==> src/rtl/fft_frame_buffer.sv <==
// -----------------------------------------------------------------------------
// fft_frame_buffer
//
// Serial-to-parallel framing stage in front of the FFT. Signed samples arrive
// one per cycle on a valid/ready handshake and are collected in a fill bank.
// When the fill bank holds a full frame and the output bank is free, or is
// being consumed in the same cycle, the whole frame is copied into the output
// bank. The output bank is presented on a wide bus with a frame-level
// valid/ready handshake. Because there are two banks, the next frame keeps
// filling while downstream still holds the current one.
//
// Ports
//   clk          system clock; all logic is on the rising edge
//   reset        synchronous, active-high reset
//   in_sample    one signed time-domain sample (passed through bit-exact)
//   in_valid     in_sample is valid this cycle
//   in_ready     block accepts a sample this cycle
//   out_frame    packed frame; sample k at [k*sample_size +: sample_size],
//                k = 0 is the oldest sample
//   frame_valid  out_frame holds a complete frame
//   frame_ready  downstream consumes out_frame this cycle
//   fill_level   number of samples currently held in the fill bank
//
// Parameters
//   sample_size  bits per sample
//   buffer_size  samples per frame; must be a power of two and >= 4
//
// Build option
//   FFT_FRAME_OVERLAP_EN  when defined, consecutive frames overlap by 50 %:
//                         on each transfer the newer half of the fill bank
//                         slides down into the older half and filling resumes
//                         at buffer_size/2. The first frame after reset still
//                         needs a full buffer_size samples.
// -----------------------------------------------------------------------------
module fft_frame_buffer #(
  parameter int sample_size = 32,
  parameter int buffer_size = 32
) (
  input  logic                                 clk,
  input  logic                                 reset,
  input  logic [sample_size-1:0]               in_sample,
  input  logic                                 in_valid,
  output logic                                 in_ready,
  output logic [buffer_size*sample_size-1:0]   out_frame,
  output logic                                 frame_valid,
  input  logic                                 frame_ready,
  output logic [$clog2(buffer_size+1)-1:0]     fill_level
);

  localparam int CW = $clog2(buffer_size + 1);
  localparam int IW = $clog2(buffer_size);
  localparam logic [CW-1:0] FULL = CW'(buffer_size);

`ifdef FFT_FRAME_OVERLAP_EN
  localparam int HALF = buffer_size / 2;
  localparam logic [CW-1:0] RESTART = CW'(buffer_size / 2);
`else
  localparam logic [CW-1:0] RESTART = '0;
`endif

  // Frame length must be a power of two (FFT radix-2) and hold at least
  // two samples per half so the overlap mode is meaningful.
  if (buffer_size < 4 || (buffer_size & (buffer_size - 1)) != 0) begin : g_size_check
    $error("fft_frame_buffer: buffer_size must be a power of two and >= 4");
  end

  logic [CW-1:0]          count;
  logic [sample_size-1:0] fill_mem [buffer_size];
  logic [buffer_size*sample_size-1:0] fill_flat;
  logic [IW-1:0]          wr_idx;
  logic                   full;
  logic                   accept;
  logic                   transfer;

  // Handshake decode. in_ready only depends on registered state and reset,
  // never on in_valid, so it is safe for upstream to wait on it.
  assign full     = (count == FULL);
  assign in_ready = !reset && (count < FULL);
  assign accept   = in_valid && in_ready;
  assign transfer = full && (!frame_valid || frame_ready);

  // Whenever a sample is written, count < buffer_size, so the low bits are
  // a valid slot index.
  assign wr_idx = count[IW-1:0];

  assign fill_level = count;

  for (genvar k = 0; k < buffer_size; k++) begin : g_pack
    assign fill_flat[k*sample_size +: sample_size] = fill_mem[k];
  end

  // Fill count. accept and transfer can never coincide: a transfer needs a
  // full bank, and a full bank deasserts in_ready.
  always_ff @(posedge clk) begin
    if (reset) begin
      count <= '0;
    end else if (transfer) begin
      count <= RESTART;
    end else if (accept) begin
      count <= count + CW'(1);
    end
  end

  // Fill bank storage.
  always_ff @(posedge clk) begin
    if (reset) begin
      for (int k = 0; k < buffer_size; k++) begin
        fill_mem[k] <= '0;
      end
    end else if (accept) begin
      fill_mem[wr_idx] <= in_sample;
    end
`ifdef FFT_FRAME_OVERLAP_EN
    else if (transfer) begin
      // Newer half becomes the older half of the next frame; the upper half
      // keeps stale data until it is overwritten by new samples.
      for (int k = 0; k < HALF; k++) begin
        fill_mem[k] <= fill_mem[k + HALF];
      end
    end
`endif
  end

  // Output bank and frame handshake. A consume and a transfer in the same
  // cycle leave frame_valid high with the new frame (no gap). A consume
  // alone drops frame_valid but leaves the stale frame on the bus.
  always_ff @(posedge clk) begin
    if (reset) begin
      out_frame   <= '0;
      frame_valid <= 1'b0;
    end else if (transfer) begin
      out_frame   <= fill_flat;
      frame_valid <= 1'b1;
    end else if (frame_ready) begin
      frame_valid <= 1'b0;
    end
  end

endmodule

==> config.mk <==
export PLATFORM = asap7
export DESIGN_NAME = fft_frame_buffer
export DESIGN_NICKNAME = d
export VERILOG_FILES = /design/src/rtl/fft_frame_buffer.sv
export SDC_FILE = /design/constraint.sdc
export NUM_CORES = 2
export LEC_CHECK = 0
export BUFFER_PORTS_ARGS = -buffer_cell BUFx2_ASAP7_75t_R
export CORE_ASPECT_RATIO = 1.4
export CORE_MARGIN = 1.2
export CORE_UTILIZATION = 40
export CORNER = BC
export DETAILED_ROUTE_END_ITERATION = 12
export GPL_TIMING_DRIVEN = 0
export PLACE_DENSITY_LB_ADDON = 0.3
export SLEW_MARGIN = 20
export SYNTH_ARGS = -nofsm -noshare
export SYNTH_HDL_FRONTEND = slang
export SYNTH_SLANG_ARGS = --single-unit
==> constraint.sdc <==
# times in ps, capacitances in fF
create_clock -name clk -period 500 [get_ports clk]
set_clock_uncertainty 5 [all_clocks]
set_input_delay 50 -clock clk [delete_from_list [all_inputs] [get_ports clk]]
set_output_delay 50 -clock clk [all_outputs]
set_load 1 [all_outputs]
==> asap7_excerpts/config.mk <==
# From asap7/config.mk (excerpt)
# A value set with ?= is a default, which the design's own settings replace.
export DONT_USE_CELLS          = *x1p*_ASAP7* *xp*_ASAP7*
export DONT_USE_CELLS          += SDF* ICG*
export MIN_ROUTING_LAYER       ?= M2
export MIN_CLK_ROUTING_LAYER   ?= M4
export MAX_ROUTING_LAYER       ?= M7
==> asap7_excerpts/tech.lef <==
# From asap7/lef/asap7_tech_1x_201209.lef (excerpt)
LAYER M1
  TYPE ROUTING ;
  DIRECTION VERTICAL ;
  PITCH 0.036 ;
  WIDTH 0.018 ;
END M1
LAYER M2
  TYPE ROUTING ;
  DIRECTION HORIZONTAL ;
  WIDTH 0.018 ;
  PITCH 0.045 0.036 ;
END M2
LAYER M3
  TYPE ROUTING ;
  DIRECTION VERTICAL ;
  PITCH 0.036 ;
  WIDTH 0.018 ;
END M3
LAYER M4
  TYPE ROUTING ;
  DIRECTION HORIZONTAL ;
  PITCH 0.048 ;
  WIDTH 0.024 ;
END M4
LAYER M5
  TYPE ROUTING ;
  DIRECTION VERTICAL ;
  PITCH 0.048 ;
  WIDTH 0.024 ;
END M5
LAYER M6
  TYPE ROUTING ;
  DIRECTION HORIZONTAL ;
  PITCH 0.064 ;
  WIDTH 0.032 ;
END M6
LAYER M7
  TYPE ROUTING ;
  DIRECTION VERTICAL ;
  PITCH 0.064 ;
  WIDTH 0.032 ;
  TYPE ROUTING ;
  DIRECTION VERTICAL ;
END M7
# From asap7/lef/asap7sc7p5t_28_R_1x_220121a.lef (excerpt)
SITE asap7sc7p5t
  CLASS CORE ;
  SIZE 0.054 BY 0.270 ;
END asap7sc7p5t
==> asap7_excerpts/setRC.tcl <==
# From asap7/setRC.tcl (excerpt)
# Resistance in kohm and capacitance in fF, per um of wire. Final timing uses extracted values instead.
set_layer_rc -layer M2 -resistance 4.62311E-02 -capacitance 1.84542E-01
set_layer_rc -layer M3 -resistance 3.63251E-02 -capacitance 1.53955E-01
set_layer_rc -layer M4 -resistance 2.03083E-02 -capacitance 1.89434E-01
set_layer_rc -layer M5 -resistance 1.93005E-02 -capacitance 1.71593E-01
set_layer_rc -layer M6 -resistance 1.18619E-02 -capacitance 1.76146E-01
set_layer_rc -layer M7 -resistance 1.25311E-02 -capacitance 1.47030E-01
set_wire_rc -signal -resistance 3.23151E-02 -capacitance 1.73323E-01
set_wire_rc -clock -resistance 5.13971E-02 -capacitance 1.44549E-01
==> asap7_excerpts/cells.lib <==
/* An excerpt, not the whole library; the values are those that the flow read. Cells: for some kinds
   of gate, the type with the most total area after synthesis. It also covers part of the worst
   setup path after layout. Some of that path's arcs have their delay table, in full. Where several
   tables fit an arc's edges, the slowest sets its delay; tables that set no delay on this path are
   left out. All files have the units and conditions of the first. Other cells, attributes and
   tables are omitted. */
/* asap7/lib/NLDM/asap7sc7p5t_AO_RVT_FF_nldm_211120.lib.gz */
library (asap7sc7p5t_AO_RVT_FF_nldm_211120) {
  delay_model : table_lookup;
  capacitive_load_unit (1,ff);
  leakage_power_unit : "1pW";
  time_unit : "1ps";
  voltage_unit : "1V";
  nom_temperature : 0;
  nom_voltage : 0.77;
  operating_conditions (PVT_0P77V_0C) {
    process : 1;
    temperature : 0;
    voltage : 0.77;
  }
  lu_table_template (delay_template_7x7_x1) {
    variable_1 : input_net_transition;
    variable_2 : total_output_net_capacitance;
  }
  cell (AO21x1_ASAP7_75t_R) {
    area : 0.08748;
    pin (Y) {
      direction : output;
      function : "(A1 * A2) + (B)";
      timing () {
        related_pin : "B";
        timing_sense : positive_unate;
        timing_type : combinational;
        when : "(!A1 * A2)";
        cell_rise (delay_template_7x7_x1) {
          index_1 ("5, 10, 20, 40, 80, 160, 320");
          index_2 ("0.72, 1.44, 2.88, 5.76, 11.52, 23.04, 46.08");
          values ( \
            "10.343, 12.4777, 16.3956, 24.0208, 39.1377, 69.298, 129.574", \
            "11.8318, 13.9384, 17.8686, 25.4949, 40.6422, 70.8095, 131.094", \
            "13.9533, 16.1035, 20.0729, 27.7224, 42.8609, 73.0289, 133.312", \
            "16.7949, 18.9545, 22.9151, 30.5959, 45.7958, 75.9679, 136.258", \
            "20.3276, 22.5761, 26.5879, 34.2678, 49.4493, 79.7124, 140.036", \
            "24.4726, 26.9243, 31.0385, 38.7229, 53.9251, 84.197, 144.622", \
            "28.6874, 31.5124, 35.9731, 43.7917, 58.9716, 89.3005, 149.705" \
          );
        }
      }
    }
    pin (A1) {
      direction : input;
      capacitance : 0.620008;
      rise_capacitance : 0.620008;
      fall_capacitance : 0.611597;
    }
    pin (A2) {
      direction : input;
      capacitance : 0.634173;
      rise_capacitance : 0.634173;
      fall_capacitance : 0.634001;
    }
    pin (B) {
      direction : input;
      capacitance : 0.634463;
      rise_capacitance : 0.626818;
      fall_capacitance : 0.634463;
    }
  }
}
/* asap7/lib/NLDM/asap7sc7p5t_OA_RVT_FF_nldm_211120.lib.gz */
library (asap7sc7p5t_OA_RVT_FF_nldm_211120) {
  cell (OA211x2_ASAP7_75t_R) {
    area : 0.11664;
    leakage_power () {
      value : 109.87;
    }
    pin (Y) {
      direction : output;
      function : "(A1 * B * C) + (A2 * B * C)";
    }
    pin (A1) {
      direction : input;
      capacitance : 0.541166;
      rise_capacitance : 0.536639;
      fall_capacitance : 0.541166;
    }
    pin (A2) {
      direction : input;
      capacitance : 0.570419;
      rise_capacitance : 0.570067;
      fall_capacitance : 0.570419;
    }
    pin (B) {
      direction : input;
      capacitance : 0.437017;
      rise_capacitance : 0.437017;
      fall_capacitance : 0.430291;
    }
    pin (C) {
      direction : input;
      capacitance : 0.447261;
      rise_capacitance : 0.447261;
      fall_capacitance : 0.439142;
    }
  }
}
/* asap7/lib/NLDM/asap7sc7p5t_SIMPLE_RVT_FF_nldm_211120.lib.gz */
library (asap7sc7p5t_SIMPLE_RVT_FF_nldm_250407) {
  cell (AND3x1_ASAP7_75t_R) {
    area : 0.08748;
    cell_leakage_power : 64.4823;
    leakage_power () {
      value : 64.4823;
    }
    pin (Y) {
      direction : output;
      function : "(A * B * C)";
    }
    pin (A) {
      direction : input;
      capacitance : 0.653322;
      rise_capacitance : 0.652422;
      fall_capacitance : 0.653322;
    }
    pin (B) {
      direction : input;
      capacitance : 0.612447;
      rise_capacitance : 0.612447;
      fall_capacitance : 0.601276;
    }
    pin (C) {
      direction : input;
      capacitance : 0.645417;
      rise_capacitance : 0.645417;
      fall_capacitance : 0.633478;
    }
  }
  cell (NAND2x1_ASAP7_75t_R) {
    area : 0.08748;
    cell_leakage_power : 73.0228;
    leakage_power () {
      value : 73.0228;
    }
    pin (Y) {
      direction : output;
      function : "(!A) + (!B)";
    }
    pin (A) {
      direction : input;
      capacitance : 1.07898;
      rise_capacitance : 1.07898;
      fall_capacitance : 1.04531;
    }
    pin (B) {
      direction : input;
      capacitance : 1.08055;
      rise_capacitance : 1.07894;
      fall_capacitance : 1.08055;
    }
  }
}
/* asap7/lib/NLDM/asap7sc7p5t_SEQ_RVT_FF_nldm_220123.lib */
library (asap7sc7p5t_SEQ_RVT_FF_nldm_220123) {
  lu_table_template (delay_template_7x7) {
    variable_1 : input_net_transition;
    variable_2 : total_output_net_capacitance;
  }
  cell (DFFHQNx1_ASAP7_75t_R) {
    area : 0.2916;
    leakage_power () {
      value : 150.698;
    }
    pin (QN) {
      direction : output;
      function : "IQN";
      timing () {
        related_pin : "CLK";
        timing_sense : non_unate;
        timing_type : rising_edge;
        cell_rise (delay_template_7x7) {
          index_1 ("5, 10, 20, 40, 80, 160, 320");
          index_2 ("0.72, 1.44, 2.88, 5.76, 11.52, 23.04, 46.08");
          values ( \
            "33.7549, 37.0862, 42.5329, 51.6495, 67.6078, 98.0141, 158.312", \
            "35.3278, 38.6193, 44.0722, 53.2093, 69.1807, 99.5755, 159.863", \
            "37.8917, 41.225, 46.6707, 55.7888, 71.7458, 102.15, 162.447", \
            "41.5975, 44.9369, 50.3807, 59.4977, 75.4545, 105.863, 166.15", \
            "46.4214, 49.7606, 55.2055, 64.3239, 80.2705, 110.691, 170.977", \
            "52.6827, 56.0193, 61.4665, 70.5944, 86.5556, 116.977, 177.287", \
            "60.1412, 63.481, 68.9239, 78.0464, 94.0076, 124.42, 184.711" \
          );
        }
      }
    }
    pin (CLK) {
      direction : input;
      capacitance : 0.52201;
      rise_capacitance : 0.517449;
      fall_capacitance : 0.52201;
    }
    pin (D) {
      direction : input;
      capacitance : 0.62135;
      rise_capacitance : 0.62135;
      fall_capacitance : 0.619256;
    }
    ff (IQN,IQNN) {
      clocked_on : "CLK";
      next_state : "!D";
    }
  }
}
* The excerpt's cells in the synthesized netlist *
instances and area
  library cell      number  area of all instances (um^2)
  DFFHQNx1          2055    599.238
  OA211x2           1026    119.673
  NAND2x1           1054    92.204
  AND3x1            841     73.571
  AO21x1            835     73.046
  other types (19)  3152    233.280
  all cells         8963    1191.011

* Cell delays on the worst setup path of the routed design *
Loads are pin plus wire capacitance. Wire resistance can move a delay away from a plain table lookup.

launch
  path type = register to register
  launch clock arrival = 92.4 ps

arc by arc
  library cell  arc      transitions  input wire delay (ps)  slew at the input (ps)  load (fF)  arc delay (ps)
  DFFHQNx1      CLK->QN  rise->rise   0.0                    20.6                    0.76       38.2
  BUFx3         A->Y     rise->rise   0.1                    12.6                    10.05      22.0
  AND5x2        A->Y     rise->rise   0.7                    24.2                    19.86      41.0
  BUFx2         A->Y     rise->rise   31.0                   118.2                   21.48      51.9
  BUFx2         A->Y     rise->rise   9.0                    78.2                    19.87      46.8
  AND3x1        B->Y     rise->rise   5.6                    70.5                    0.75       25.4
  AO21x1        B->Y     rise->rise   0.1                    10.3                    0.80       12.1

end of the path
  arrival time = 376.2 ps
  data required time = 568.1 ps
  path slack = 191.9 ps

==> results_tabular.tex <==
\begin{tabular}{lr}
\hline
Metric & Value \\
\hline
\multicolumn{2}{l}{\textbf{Outcome}} \\
\quad Status & finished, final reports clean \\
\multicolumn{2}{l}{\textbf{Synth}} \\
\quad Yosys Warn Count & 1 \\
\quad Most instantiated cells after synthesis & DFFHQNx1 (2055), NAND2x1 (1054), INVx1 (1029) \\
\quad Sequential area share after synthesis & 50.3\% \\
\quad Net count after synthesis & between 8000 and 9000 \\
\quad Post-synthesis register bit count & between 2000 and 2500 \\
\quad Synth cell types & 24 \\
\quad Area leader, netlist & DFFHQNx1 \\
\quad Mapped cell area & $\sim$1200 µm² \\
\quad Dominant cells by area after synthesis & DFFHQNx1 (50\%), OA211x2 (10\%), NAND2x1 (7.7\%), AND3x1 (6.2\%), AO21x1 (6.1\%) \\
\quad Area share of the largest cell type after synthesis & 50.3\% \\
\quad Mean instance size in the synthesized netlist & between 0.1 and 0.15 µm² \\
\quad Number of cells produced by synthesis & $\sim$9000 \\
\quad Top-count cell post-synth & DFFHQNx1 \\
\quad Asr flop ratio synth & 0\% \\
\quad Dominant synthesized flop cell & DFFHQNx1 \\
\multicolumn{2}{l}{\textbf{GRT}} \\
\quad GR Layer Usage M3 & approximately 29\% \\
\quad Via count of the first global-routing pass & 76129 \\
\quad Fraction of M2 tracks used by global routing & between 30\% and 40\% \\
\quad Wire length of the first global-routing pass & between 50000 and 60000 µm \\
\quad Maximum number of pins on one net before global-route repair & 30 \\
\quad Most used routing layer & M2 \\
\quad Remaining global-route overflow & 0 \\
\quad Fraction of M4 tracks used by global routing & under 10\% \\
\quad Global-route usage over all layers & around 14\% \\
\multicolumn{2}{l}{\textbf{Floorplanning}} \\
\quad Die Wd & just under 50 µm \\
\quad Number of rows in the core area & around 240 \\
\quad Initial standard-cell utilization of the core & between 40\% and 50\% \\
\quad Floorplan die height & roughly 67 µm \\
\quad Core area & around 3000 µm² \\
\quad I/O Pins & roughly 1100 \\
\quad Total die area & approximately 3200 µm² \\
\multicolumn{2}{l}{\textbf{Flow run}} \\
\quad Max Cap Violations & 0 \\
\multicolumn{2}{l}{\textbf{Final layout}} \\
\quad Antenna cell count & 0 \\
\quad Filler Cells Inserted & about 15000 \\
\quad Fraction of layout cells with a size suffix above 1 & 33.7\% \\
\quad Post-synthesis to final-layout area growth & 13.8\% \\
\quad Share of the core filled with cells in the final layout & 45.8\% \\
\quad Area taken by flip-flops and latches & around 600 µm² \\
\quad Multi-input gate area in the final layout & roughly 480 µm² \\
\quad Design Area, Final & approximately 1400 µm² \\
\quad Net count, final & just over 10000 \\
\multicolumn{2}{l}{\textbf{Route}} \\
\quad Residual antenna-violating net count after detailed routing & 0 \\
\quad M4 wirelength from detailed routing & roughly 5300 µm \\
\quad Total Wirelength & 40800 µm \\
\quad Drc violations & 0 \\
\quad DRT iter0 DRCs & 1983 \\
\quad Via density & just over 8 \\
\quad DR pass1 iterations & 5 \\
\quad Wl on M2 & around 15000 µm \\
\quad M3 wire length & $\sim$19000 µm \\
\quad Wire length per cell & between 3 and 4 µm \\
\quad Number of vias after detailed routing & about 90000 \\
\multicolumn{2}{l}{\textbf{Clocking}} \\
\quad TritonCTS clock tree & built \\
\quad Maximum buffer depth of the clock tree & 3 \\
\quad Clock buffer count from CTS & roughly 100 \\
\quad Cell at the root of the clock tree & BUFx16f \\
\quad H-tree depth & 3 \\
\quad Post-cts repair resize count & 0 \\
\quad Post-CTS clock slew at the launch and capture registers of the worst setup and hold paths & approximately 21 ps \\
\quad Latest clock arrival within the worst-skew pair & 100 ps \\
\quad TritonCTS Sinks & a little over 2000 \\
\multicolumn{2}{l}{\textbf{Worst setup path}} \\
\quad Nature of the critical path endpoint & flop \\
\quad Worst path arrival time & roughly 380 ps \\
\quad Type of origin of the critical path & flop \\
\quad Path type of the worst setup path & reg -> reg \\
\quad Data required, critical path & around 570 ps \\
\quad Maximum fanout encountered on the critical timing path & 10 \\
\multicolumn{2}{l}{\textbf{Pwr}} \\
\quad Pwr dens & approximately 9000 nW/µm² \\
\quad Worst ir drop on vdd & 4760 µV \\
\quad Leakage power of the design & 973 nW \\
\multicolumn{2}{l}{\textbf{Place}} \\
\quad Detailed placement HPWL & 30300 µm \\
\quad Number of buffer cells added on primary ports & about 1100 \\
\quad RePlAce Congestion & roughly 0.61 \\
\quad Cell area after placement & 1290 µm² \\
\multicolumn{2}{l}{\textbf{STA}} \\
\quad Max-slew violation count & 0 \\
\quad Number of endpoints with negative hold slack in the final report & 0 \\
\quad RSZ-0062 raised after global routing & no \\
\quad Worst slew margin & a little over three fifths \\
\quad Post-route clock period utilization & 61.6\% \\
\quad Sum Neg Setup Slack & 0 ps \\
\quad Fmax & 3.25 GHz \\
\quad Worst-Margin Slew & approximately 120 ps \\
\quad Tmin final & about 310 ps \\
\quad Number of setup violations in the final report & 0 \\
\multicolumn{2}{l}{\textbf{Hold path}} \\
\quad Hold WC Path Type & in -> reg \\
\hline
\end{tabular}
[critical path, cell delays in order (launching register included)]
cell and delay [ps]:
DFFHQNx1 38, BUFx3 22, AND5x2 41, BUFx2 52, BUFx2 47, AND3x1 25
AO21x1 12
[registers in the layout, summed over array words and instances (netlist names)]
register     cells
fill_mem      1024
out_frame     1024
fill_level       6
frame_valid      1
[through the flow]
step | cells | total power, mW | setup slack [ps] | hold slack, ps
3_3_place_gp | 10625 | 6.85 | 146 | 42.5
4_1_cts | 10934 | 12.3 | 183 | 0.858
5_1_grt | 10934 | 12.4 | 170 | 14.4
2_1_floorplan | 8963 | 6.70 | 274 | 41.4
6_report | 10934 | 12.3 | 192 | 21.2
3_5_place_dp | 10625 | 6.85 | 146 | 42.6
[report_power, final]
part           switching [mW]  leakage, nW  internal (mW)  total, mW
clock                    2.32         58.4           3.28       5.61
combinational           0.331          575         0.0980      0.430
sequential             0.0174          339           6.21       6.22
total                    2.67          973           9.59       12.3
[final cells by class]
class	instances	area share [%]
clock inverters	37	0.512
well taps	596	1.28
multi-input cells	5000	35.3
inverters	1033	3.34
flip-flops and latches	2055	44.2
plain buffers	875	5.02
repair buffers	1192	6.41
clock buffers	146	3.93
[kinds of logic after synthesis]
family          synth area share, %
simple gates                   20.3
compound gates                 19.9
flops                          50.3
buf+inv                        9.51
xor+xnor                     0.0135
[cell usage in the layout (no fill, tap or decap), types with 6 or more instances in the layout]
cell type,instances
BUFx3,19
INVx3,14
NAND2x1,1054
DFFHQNx1,2055
BUFx6f,54
OA21x2,194
NOR2x1,835
AND3x1,841
BUFx2,2009
OR5x1,7
BUFx4f,6
OA211x2,1026
BUFx24,109
INVx1,1029
AO21x1,835
BUFx12,15
OAI21x1,128
OAI22x1,64
INVx6,6
[path summary, 6_finish.rpt]
path | end | slack (ps) | start | cells past startpoint
worst min register to register | out_frame[621] | 39 | fill_mem[19][13] | 2
worst max-delay path | fill_mem[24][0] | 192 | fill_level[5] | 6
worst max register to register | fill_mem[24][0] | 192 | fill_level[5] | 6
worst min-delay path | fill_mem[27][0] | 21 | in_sample[0] | 5
[layer usage]
layer | up-vias | share of wire (%)
M4 | 865 | 13
M5 | 22 | 3.1
M2 | 49685 | 37
M7 | - | 0.069
M1 | 31864 | -
M6 | 6 | 0.076
M3 | 6741 | 47
[repair_timing]
| action | CTS | global route |
|---|---|---|
| hold buffers | 126 | 0 |
| setup buffers | 0 | 0 |
| endpoints found under the hold margin | 214 | 0 |
No activity file was read; power rests on OpenSTA's default activity.
